==> config.mk <==
export PLATFORM = asap7
export DESIGN_NAME = vedic_mul_acc_seq
export DESIGN_NICKNAME = d
export VERILOG_FILES = /design/src/rtl/vedic_pkg.sv /design/src/rtl/vedic_mul_half.sv /design/src/rtl/vedic_mul_acc_seq.sv
export SDC_FILE = /design/constraint.sdc
export NUM_CORES = 1
export LEC_CHECK = 0
export BUFFER_PORTS_ARGS = -buffer_cell BUFx2_ASAP7_75t_R
export CORE_ASPECT_RATIO = 1.1
export CORE_UTILIZATION = 61
export CORNER = BC
export CTS_BUF_LIST = BUFx2_ASAP7_75t_R BUFx4_ASAP7_75t_R BUFx8_ASAP7_75t_R
export DETAILED_ROUTE_END_ITERATION = 10
export HOLD_SLACK_MARGIN = 15.0
export PLACE_DENSITY = 0.84
export SETUP_SLACK_MARGIN = 2.0
export SLEW_MARGIN = 25
export SYNTH_ARGS = -nofsm -noshare
export SYNTH_HDL_FRONTEND = slang
export SYNTH_HIERARCHICAL = 1
export SYNTH_MINIMUM_KEEP_SIZE = 0
export SYNTH_SLANG_ARGS = --single-unit
==> constraint.sdc <==
# times in ps, capacitances in fF
create_clock -name clk -period 810 [get_ports clk]
set_input_delay 81 -clock clk [delete_from_list [all_inputs] [get_ports clk]]
set_output_delay 81 -clock clk [all_outputs]
set_load 1 [all_outputs]
==> src/rtl/vedic_pkg.sv <==
// Shared types and constants for the sequential Vedic multiply-accumulate engine.
package vedic_pkg;

  localparam int W_DEFAULT = 8;
  localparam int MUL_STEPS = 4;

  typedef enum logic [1:0] {
    IDLE = 2'd0,
    MUL  = 2'd1,
    DONE = 2'd2
  } state_t;

  typedef logic [1:0] step_t;

endpackage

==> src/rtl/vedic_mul_half.sv <==
// Combinational HxH Urdhva-Tiryagbhyam multiplier: crosswise column sums
// resolved LSB-first with a rippling column carry.
module vedic_mul_half #(
  parameter int H = 4
) (
  input  logic [H-1:0]   x,
  input  logic [H-1:0]   y,
  output logic [2*H-1:0] p
);

  // Wide enough for the largest column carry (bounded by the full product).
  localparam int SW = 2 * H + 1;

  logic [SW-1:0] col;
  logic [SW-1:0] carry;

  always_comb begin
    p     = '0;
    col   = '0;
    carry = '0;
    for (int k = 0; k < 2 * H; k++) begin
      col = carry;
      for (int i = 0; i < H; i++) begin
        for (int j = 0; j < H; j++) begin
          if (i + j == k) begin
            col = col + SW'(x[i] & y[j]);
          end
        end
      end
      p[k]  = col[0];
      carry = col >> 1;
    end
  end

endmodule

==> src/rtl/vedic_mul_acc_seq.sv <==
// Sequential a*b + addend engine: one half-width Vedic multiplier time-shared
// over four cycles, valid/ready on both sides.
//
// state | meaning
// IDLE  | waiting for operands, in_ready high
// MUL   | accumulating one partial product per cycle, step 0..3
// DONE  | product held, out_valid high until consumer accepts
module vedic_mul_acc_seq
  import vedic_pkg::*;
#(
  parameter int W = W_DEFAULT
) (
  input  logic           clk,
  input  logic           rst,
  input  logic           in_valid,
  output logic           in_ready,
  input  logic [W-1:0]   a,
  input  logic [W-1:0]   b,
  input  logic [W-1:0]   addend,
  output logic           out_valid,
  input  logic           out_ready,
  output logic [2*W-1:0] product
);

  localparam int H = W / 2;

  state_t         state;
  step_t          step;
  logic [W-1:0]   a_q;
  logic [W-1:0]   b_q;
  logic [2*W-1:0] acc;

  logic [H-1:0]   mul_x;
  logic [H-1:0]   mul_y;
  logic [2*H-1:0] mul_p;
  logic [2*W-1:0] pp_ext;
  logic [2*W-1:0] pp_add;

  // Operand-half selection and partial-product alignment per step.
  always_comb begin
    mul_x  = a_q[H-1:0];
    mul_y  = b_q[H-1:0];
    pp_ext = (2 * W)'(mul_p);
    pp_add = pp_ext;
    case (step)
      2'd0: begin
        mul_x  = a_q[H-1:0];
        mul_y  = b_q[H-1:0];
        pp_add = pp_ext;
      end
      2'd1: begin
        mul_x  = a_q[H-1:0];
        mul_y  = b_q[W-1:H];
        pp_add = pp_ext << H;
      end
      2'd2: begin
        mul_x  = a_q[W-1:H];
        mul_y  = b_q[H-1:0];
        pp_add = pp_ext << H;
      end
      default: begin
        mul_x  = a_q[W-1:H];
        mul_y  = b_q[W-1:H];
        pp_add = pp_ext << (2 * H);
      end
    endcase
  end

  vedic_mul_half #(.H(H)) u_mul_half (
    .x (mul_x),
    .y (mul_y),
    .p (mul_p)
  );

  always_ff @(posedge clk) begin
    if (rst) begin
      state     <= IDLE;
      step      <= '0;
      a_q       <= '0;
      b_q       <= '0;
      acc       <= '0;
      in_ready  <= 1'b1;
      out_valid <= 1'b0;
    end else begin
      case (state)
        IDLE: begin
          if (in_valid && in_ready) begin
            a_q      <= a;
            b_q      <= b;
            acc      <= (2 * W)'(addend);
            step     <= '0;
            state    <= MUL;
            in_ready <= 1'b0;
          end
        end
        MUL: begin
          acc  <= acc + pp_add;
          step <= step + 2'd1;
          if (step == step_t'(MUL_STEPS - 1)) begin
            step      <= '0;
            state     <= DONE;
            out_valid <= 1'b1;
          end
        end
        DONE: begin
          // No input accept here: in_ready only returns once back in IDLE.
          if (out_valid && out_ready) begin
            state     <= IDLE;
            out_valid <= 1'b0;
            in_ready  <= 1'b1;
          end
        end
        default: begin
          state     <= IDLE;
          step      <= '0;
          in_ready  <= 1'b1;
          out_valid <= 1'b0;
        end
      endcase
    end
  end

  assign product = acc;

endmodule
Yosys cells after proc, flatten, opt, wreduce, memory -nomap -nowiden
Cells that the tools add are included.
- register bits after elaboration: 38
- bits of input ports: 28
- output and inout port bits: 18
- logic and storage cells: 83
- $add $sub $neg: 17
- equality and inequality tests: 8
- mux-type cells: 18
- bitwise operators: 19
- reduce and logical (&&, ||, !) cells: 14
- operators by type and width (operator ; number):
    16-bit case mux with 2 select lines ; 2
    5-bit by 1-bit adder with 5-bit output ; 4
    6-bit by 1-bit adder with 6-bit output ; 3
    16-bit adder ; 1
    1-bit AND ; 16
    16-bit 2-to-1 mux ; 1
    4-bit by 1-bit adder with 4-bit output ; 3
    2-bit case mux with 3 select lines ; 2
    2-bit 2-to-1 mux ; 5
    3-bit AND reduction ; 3
    4-bit 2-to-1 mux ; 2
    7-bit by 1-bit adder with 7-bit output ; 1
    2-bit == test, second input constant ; 3
    2-bit inequality test, second input constant ; 3
    1-bit case mux with 3 select lines ; 2
    2-bit AND reduction ; 3
    2-bit OR reduction ; 3
    2-bit by 1-bit == test with 1-bit output, second input constant ; 2
    2-bit zero test ; 2
    1-bit 2-to-1 mux ; 4
    3-bit by 1-bit adder with 3-bit output ; 1
    3-bit adder ; 1
    1-bit inverter ; 3
    1-bit by 1-bit adder with 2-bit output, first input constant ; 1
    4 further kinds ; 5

Longest topological paths before layout
Gate-level depths: netlist (run 1).
- depth in word-level cells: 22
- depth in mapped cells: 33

Hierarchy
Netlist (run 1), hierarchy kept.
- modules (own cells, without submodules) (module ; times used ; cells an instance ; area each (µm²) ; sequential area each (µm²)):
    vedic_mul_acc_seq ; 1 ; 363 ; 43.915 ; 11.081
    vedic_mul_half ; 1 ; 69 ; 7.028 ; 0.000

Worst setup path before layout (run 1)
OpenSTA, ideal clock, no wires.
- kind: reg-to-reg
- from: reg step[1]
- to: reg acc[14] (netlist: product[14])
- arrival: 715.0 ps
- data required time: 794.6 ps
- setup slack: 79.6 ps
- cell stages (with the launch flop): 33
- buffers on the path: 2
- period minus slack after synthesis: 730.4 ps
- cells stage by stage: DFFHQNx1 > BUFx2 > BUFx2 > AND2x2 > AOI21x1 > NAND2x1 > AND4x1 > OA31x2 > NOR2x1 > XNOR2x2 > FAx1 > OR2x2 > NOR3x1 > OR4x1 > FAx1 > INVx1 > AND2x2 > FAx1 > INVx1 > FAx1 > INVx1 > FAx1 > INVx1 > AND2x2 > AO21x1 > AOI21x1 > XNOR2x2 > OR3x1 > AO21x1 > AO21x2 > OA211x2 > XOR2x2 > AO32x1
- elaborated cells between the ends (all ways): 42
- classes of those cells: add/sub: 16; eq/ne: 2; mux: 4; bitwise: 16; reduce/logical: 4
- RTL lines (element ; line ; RTL):
    from (decl) ; vedic_mul_acc_seq.sv:28 ; step_t step;
    from (signal assigned) ; vedic_mul_acc_seq.sv:98 ; step <= step + 2'd1;
    2-bit by 1-bit == test with 1-bit output or 2-bit zero test (tied branches) ; vedic_mul_acc_seq.sv:45 ; case (step)
    2-bit OR reduction (no line) (*) ; n/a ;
    4-bit 2-to-1 mux (*) ; vedic_mul_acc_seq.sv:45 ;
    net mul_x[1] ; vedic_mul_acc_seq.sv:33 ; logic [H-1:0] mul_x;
    1-bit AND ; vedic_mul_half.sv:26 ; col = col + SW'(x[i] & y[j]);
    7-bit by 1-bit adder with 7-bit output ; vedic_mul_half.sv:26 ;
    6-bit by 1-bit adder with 6-bit output (3 in a row) ; vedic_mul_half.sv:26 ;
    5-bit by 1-bit adder with 5-bit output (4 in a row) ; vedic_mul_half.sv:26 ;
    4-bit by 1-bit adder with 4-bit output (*) (3 in a row) ; vedic_mul_half.sv:26 ;
    3-bit by 1-bit adder with 3-bit output (*) ; vedic_mul_half.sv:26 ;
    3-bit adder (*) ; vedic_mul_half.sv:26 ;
    2-bit by 1-bit adder with 2-bit output (*) ; vedic_mul_half.sv:26 ;
    net mul_p[6] ; vedic_mul_acc_seq.sv:35 ; logic [2*H-1:0] mul_p;
    16-bit case mux with 2 select lines (*) ; vedic_mul_acc_seq.sv:45 ;
    16-bit adder (*) ; vedic_mul_acc_seq.sv:97 ; acc <= acc + pp_add;
    16-bit case mux with 2 select lines (*) ; vedic_mul_acc_seq.sv:85 ; case (state)
    to (signal assigned) ; vedic_mul_acc_seq.sv:90 ; acc <= (2 * W)'(addend);
    to (signal assigned) ; vedic_mul_acc_seq.sv:97 ;
    to (decl) ; vedic_mul_acc_seq.sv:31 ; logic [2*W-1:0] acc;
The timed path passes the listed nets; every way through them passes the cells marked *.
A chain may end at the register's enable or synchronous reset.

Worst setup path in the final report (run 1)
Ends and elaborated chain as after synthesis.

==> summary.txt, run 1 <==
vias in the first global route -> 3740
post-CTS setup buffers -> 0
CTS sink count -> 38
CTS Buffer Depth -> 2
Post-Place Worst Slack -> 87.83 ps
total grt overflow -> 0
VDD IR max -> 0.001082 V
Crit Path Max Fanout -> 11
Worst Setup End Kind -> register
DIE HEIGHT -> 11.58 um
run status -> completed
worst setup margin -> 86.52 ps
buffer and inverter count on the worst path -> 5
total CTS buffers -> 5
count leader, synth -> AND2x2
Seq cells post-synth -> 38
routed vias/inst -> 7.234
Primary FF master, synth -> DFFHQNx1
Gate Count Post-Synth -> 432
GR Util All Layers -> 0.09414
Worst Max-Slew Pin Slew -> 191.1 ps
sequential power share -> 0.395
Routed WL per cell -> 1.740 um
IO Port Bufs -> 45
# setup viols final -> 0
DRC -> 0
initial core utilization -> 0.6239
final setup TNS -> 0 ps
routed wl M3 -> 488 um
library cells used by synthesis -> 37
clock share of power -> 0.162
Final Hold Vio Count -> 0
Core Footprint -> 81.65 um^2
largest net degree at the start of global routing -> 33
Critical Path Source Type -> register
Hold Path Class -> reg -> reg
Synth area leader -> DFFHQNx1
Final ANT Viol Nets -> 0
max cap viols -> 0
Tcrit/Tclk final -> 0.8932
Final min period -> 723.5 ps
Post-synth top cells -> AND2x2 (51), INVx1 (50), DFFHQNx1 (38)
Critical Path AT -> 756 ps
Int Pwr -> 0.1450 mW
initial DRC count -> 135
switch share -> 0.3713
H-tree lvl count -> 2
delay-heaviest family, CP -> simple AND/OR/NAND/NOR gates
Vias -> 3863
Post-Syn Area -> 50.94 um^2
drt first pass iters -> 4
wire length on M2 -> 343 um
TritonCTS clock tree -> built
max frequency -> 1382 MHz
Switch Pwr -> 0.08564 mW
share of cells above drive strength 1 -> 0.4806
die area -> 124.1 um^2
YS warnings -> 33
Resized Gates After CTS -> 0
row cnt -> 35
Synth top area share -> 0.2175
Clock Skew -> 4.100 ps
Clock Latency Late Sink -> 41 ps
Synth Net Count -> 465
drt total wl -> 929 um
part of the Yosys area used for sequential elements -> 0.2175
die extent in x -> 10.71 um
Area contributors post-synth -> DFFHQNx1 (22%), AND2x2 (8.8%), XNOR2x2 (7.2%), OA21x2 (6.0%), OA211x2 (5.7%)
Layout fillers -> 480
Final nets -> 496
Root Driver -> BUFx2
Rel. slew slack -> 0.4027
number of diodes -> 0
# hold bufs at CTS -> 0
Clk pin slew, worst setup/hold paths -> 29 ps
Syn-to-layout area delta -> 8.242%
first-pass GRT wire length -> 1.573 mm
Detail Route M4 WL -> 75 um
Final Max Tran Viols -> 0
crit-path max cell delay -> 53 ps
static leakage power -> 37.78 nW
Critical Path RT -> 842 ps
I/O Pins -> 46
Power Dens Cells -> 4183 nW/um^2
kind of critical path -> reg -> reg
Mean Syn Cell Area -> 0.1179 um^2
RSZ-0062 raised after global routing -> false
HPWL after detailed placement -> 748.8 um
Comb pwr share -> 0.443
RePlAce Congestion -> 0.5748
async set or reset register ratio after synthesis -> 0
CP dominant cell by count -> FAx1
CP max stage cell -> DFFHQNx1
[area by class of cell]
| type | count | area, um^2 | area share |
|---|---|---|---|
| tap | 70 | 2.041 | 0.03702 |
| multi-input combinational | 319 | 35.66 | 0.6467 |
| inverter | 52 | 2.304 | 0.04178 |
| sequential | 38 | 11.08 | 0.2010 |
| clock buffer | 6 | 0.4374 | 0.007932 |
| clock inverter | 2 | 0.1604 | 0.002909 |
| timing repair buffer | 47 | 3.455 | 0.06267 |
[logic make-up (layout without fill, tap and decap cells)]
kind of cell	count (synthesis)	count (layout)	synth area share
AND/OR/NAND/NOR	145	145	0.2547
flip-flops	38	38	0.2175
AO/OA/AOI/OAI	134	134	0.3188
adder cells (fa/ha/maj)	12	12	0.03807
XOR/XNOR	28	28	0.08844
buffers and inverters	75	107	0.08243
[registers in the layout, indices dropped and copies added (netlist names)]
signal / flops
step: 2
in_ready: 1
state: 2
product: 16
a_q: 8
out_valid: 1
b_q: 8
[metal layers]
| metal | global-route usage | share of wire | vias to the layer above |
|---|---|---|---|
| M5 | 0.02180 | 0.024 | 0 |
| M2 | 0.1976 | 0.37 | 2113 |
| M1 | - | - | 1538 |
| M4 | 0.02830 | 0.081 | 27 |
| M6 | 0 | 0 | 0 |
| M3 | 0.2061 | 0.53 | 185 |
| M7 | 0 | 0 | - |
[tightest hold or removal path: cells and delay by family, from the launching register on]
kind	cells	cell delay, ps
buffers and inverters	1	5
flip-flops	1	40
AO/OA/AOI/OAI	1	18
[per-stage QoR]
step	hold slack, ps	utilization	cell area (um^2)	std cells	power [mW]
after global routing	50.56	0.6754	55.14	534	0.2382
after CTS	48.70	0.6754	55.14	534	0.2307
after detailed placement	47.48	0.6680	54.54	526	0.1956
final	48.84	0.6754	55.14	534	0.2307
after floorplan	45.93	-	50.94	432	0.1836
after global placement	47.36	0.6680	54.54	526	0.1942
[layout by cell type (no fill, tap or decap)]
master    instances
OA22x2            2
INVx5             1
FAx1              5
BUFx3             2
OR2x2            12
AO31x2            1
OA33x2            2
AOI211x1          3
OA222x2           1
INVx2             3
OA211x2          25
NOR2x1           16
BUFx2            51
AO21x1           17
AND4x1            6
XNOR2x2          23
AOI21x1          17
OA21x2           30
OAI22x1           1
OA31x2            6
OAI21x1           9
XNOR2x1           1
AOI22x1           3
AO21x2            1
OR4x1             4
AO221x1          12
AO32x1            3
INVx1            50
DFFHQNx1         38
AND2x2           51
OR3x1            16
XOR2x2            4
NOR3x1            1
AO32x2            1
MAJx2             7
AND3x1            7
NAND3x1           1
NAND2x1          31
[worst paths after layout]
kind                  start          end  slack [ps]  cells after the start
setup / recovery    step[1]  product[14]          87                     30
setup reg to reg    step[1]  product[14]          87                     30
hold / removal    out_valid    out_valid          49                      2
hold reg to reg   out_valid    out_valid          49                      2
[power groups by stage]
stage / registers [mW] / clock network, mW / logic [mW]
3_5_place_dp: 0.0938 / 0 / 0.102
3_3_place_gp: 0.0936 / 0 / 0.101
5_1_grt: 0.0918 / 0.0399 / 0.107
2_1_floorplan: 0.0922 / 0 / 0.0915
6_report: 0.0910 / 0.0374 / 0.102
4_1_cts: 0.0910 / 0.0376 / 0.102
(Power assumes the default switching activity.)
==> inputs of run 2 (changes only) <==
--- a/config.mk
+++ b/config.mk
@@ -5,9 +5,9 @@
 export SDC_FILE = /design/constraint.sdc
 export NUM_CORES = 1
 export LEC_CHECK = 0
-export BUFFER_PORTS_ARGS = -buffer_cell BUFx2_ASAP7_75t_R
+export BUFFER_PORTS_ARGS = -buffer_cell BUFx3_ASAP7_75t_R
 export CORE_ASPECT_RATIO = 1.1
-export CORE_UTILIZATION = 61
+export CORE_UTILIZATION = 60
 export CORNER = BC
 export CTS_BUF_LIST = BUFx2_ASAP7_75t_R BUFx4_ASAP7_75t_R BUFx8_ASAP7_75t_R
 export DETAILED_ROUTE_END_ITERATION = 10
@@ -17,6 +17,4 @@
 export SLEW_MARGIN = 25
 export SYNTH_ARGS = -nofsm -noshare
 export SYNTH_HDL_FRONTEND = slang
-export SYNTH_HIERARCHICAL = 1
-export SYNTH_MINIMUM_KEEP_SIZE = 0
 export SYNTH_SLANG_ARGS = --single-unit
==> run 2 against run 1 <==
Net effect: synthesized cell count is 14% lower; first-iteration DRC count is 38% lower; combinational power down 28%; via count shrank 9.6%; die area is 6.8% lower; setup slack worse by 54 ps; global-route usage about the same; critical path depth did not move; synthesized area shrank 9.7%; final area down 7.3%; critical path type unchanged; register-to-register slack worse by 54 ps; clock power grew 11%.
==> summary.txt, run 2 <==
Critical Path AT -> 807 ps
Resized Gates After CTS -> 0
Mean Syn Cell Area -> 0.1236 um^2
Primary FF master, synth -> DFFHQNx1
CP dominant cell by count -> FAx1
switch share -> 0.3451
RePlAce Congestion -> 0.5583
Worst Setup End Kind -> register
max cap viols -> 0
Critical Path RT -> 840 ps
crit-path max cell delay -> 55 ps
post-route insts no fill -> 475
Synth Net Count -> 412
placed insts -> 466
Tcrit/Tclk final -> 0.9599
run status -> completed
DRC -> 0
sequential power share -> 0.421
share of cells above drive strength 1 -> 0.4499
IO Port Bufs -> 45
max reg flops -> 16
Area contributors post-synth -> DFFHQNx1 (24%), OA211x2 (9.4%), NAND2x1 (6.1%), AO21x1 (5.3%), FAx1 (5.3%)
Critical Path Source Type -> register
vias in the first global route -> 3234
Post-Syn Area -> 45.99 um^2
Routed WL per cell -> 1.869 um
Final ANT Viol Nets -> 0
Rel. slew slack -> 0.4053
hold slack -> 42.39 ps
Adder-Cell Fraction of Synth Area -> 0.06753
Post-synth top cells -> DFFHQNx1 (38), OA211x2 (37), INVx1 (36)
FF+latch area -> 11.08 um^2
Comb pwr share -> 0.370
Clock Skew -> 4.188 ps
Layout fillers -> 400
Worst Max-Slew Pin Slew -> 190.3 ps
commonest non-fill, non-tap cell in the layout -> BUFx3
count leader, synth -> DFFHQNx1
H-tree lvl count -> 2
Vias -> 3491
Final Hold Vio Count -> 0
part of the Yosys area used for sequential elements -> 0.2410
Crit Path Max Fanout -> 7
Syn-to-layout area delta -> 11.16%
Synth area leader -> DFFHQNx1
total grt overflow -> 0
Synth top area share -> 0.2410
routed vias/inst -> 7.349
library cells used by synthesis -> 41
Clock Latency Late Sink -> 41 ps
Int Pwr -> 0.1301 mW
Hold Path Class -> reg -> reg
Final Max Tran Viols -> 0
final setup TNS -> 0 ps
largest net degree at the start of global routing -> 33
Power Dens Cells -> 3887 nW/um^2
Tot Pwr -> 0.1987 mW
die area -> 115.7 um^2
max frequency -> 1286 MHz
Final min period -> 777.5 ps
TritonCTS clock tree -> built
post-synthesis simple-gate area fraction -> 0.2387
Root Driver -> BUFx2
clock share of power -> 0.209
async set or reset register ratio after synthesis -> 0
number of diodes -> 0
total CTS buffers -> 5
GR Util All Layers -> 0.09463
Compound-Gate Fraction of Synth Area -> 0.3025
die extent in x -> 10.35 um
xor and xnor area share after synthesis -> 0.07451
buffer and inverter count on the worst path -> 3
RSZ-0062 raised after global routing -> false
# setup viols final -> 0
Clk pin slew, worst setup/hold paths -> 30 ps
delay-heaviest family, CP -> adder cells
Core Util, Final -> 0.6899
first-pass GRT wire length -> 1.444 mm
Gate Count Post-Synth -> 372
commonest cells after routing, fill and taps aside -> BUFx3 (49), DFFHQNx1 (38), OA211x2 (37)
kind of critical path -> reg -> reg
CP max stage cell -> DFFHQNx1
largest family of logic cells by synthesized area -> compound AO/OA/AOI/OAI gates
VDD IR max -> 0.001099 V
post-CTS setup buffers -> 0
CTS Buffer Depth -> 2
Switch Pwr -> 0.06857 mW
initial DRC count -> 84
Seq cells post-synth -> 38
multi-input logic area -> 31.42 um^2
# hold bufs at CTS -> 0
I/O Pins -> 46
initial core utilization -> 0.6206
row cnt -> 33
CTS sink count -> 38
drt first pass iters -> 4
Final nets -> 448
YS warnings -> 1
DIE HEIGHT -> 11.18 um
static leakage power -> 35.03 nW
drt total wl -> 888 um
Core Footprint -> 74.10 um^2
HPWL after detailed placement -> 690.8 um
run 2: cell types whose count changed in the layout (fill, tap and decap cells not counted), sizes merged, moves of 6 or more:
cell / previous run / this run
NOR2: 16 / 10
OA211: 25 / 37
AO21: 18 / 32
AND2: 51 / 27
OA21: 30 / 8
AO221: 12 / 5
XNOR2: 24 / 18
INV: 54 / 40
AOI21: 17 / 9
FA: 5 / 12
OR2: 12 / 19
run 2: logic make-up after synthesis:
logic type	Yosys count
DFF	38
buffers and inverters	58
adders and majority gates	17
AOI/OAI and AO/OA	118
xor gates and xnor gates	21
and+or+nand+nor	120
run 2: worst paths after layout:
check | from | end | slack [ps] | depth (start not counted)
setup reg to reg | step[0] | product[14] | 33 | 30
hold / removal | product[1] | product[1] | 42 | 1
setup / recovery | step[0] | product[14] | 33 | 30
hold reg to reg | product[1] | product[1] | 42 | 1
run 2: through the flow:
stage          cell area [um^2]  setup slack, ps
2_1_floorplan             45.99            49.97
3_3_place_gp              50.34            38.55
3_5_place_dp              50.34            28.98
4_1_cts                   51.03            26.96
5_1_grt                   51.12            5.606
6_report                  51.12            32.51
run 2: power groups by stage:
stage | Clock (mW) | Combinational, mW | Sequential [mW]
finish | 0.0415 | 0.0736 | 0.0836
global route | 0.0434 | 0.0764 | 0.0840
CTS | 0.0421 | 0.0730 | 0.0836
detailed placement | 0 | 0.0728 | 0.0863
global placement | 0 | 0.0723 | 0.0862
floorplan | 0 | 0.0628 | 0.0847
run 2: layout make-up:
class,count,area share
Clock buffer,6,0.01055
Inverter,38,0.03366
Multi-Input combinational cell,276,0.6147
Clock inverter,2,0.002852
Tap cell,66,0.03765
Sequential cell,38,0.2168
Timing Repair Buffer,49,0.08386
run 2: routing by layer:
metal  up-vias  share of wire  wire [um]  track usage
M1        1335              -          -            -
M2        1915           0.35        308       0.1988
M3         209           0.53        472       0.2075
M4          32          0.088         78      0.02271
M5           0          0.033         29      0.02782
M6           0              0          0            0
M7           -              0          0            0
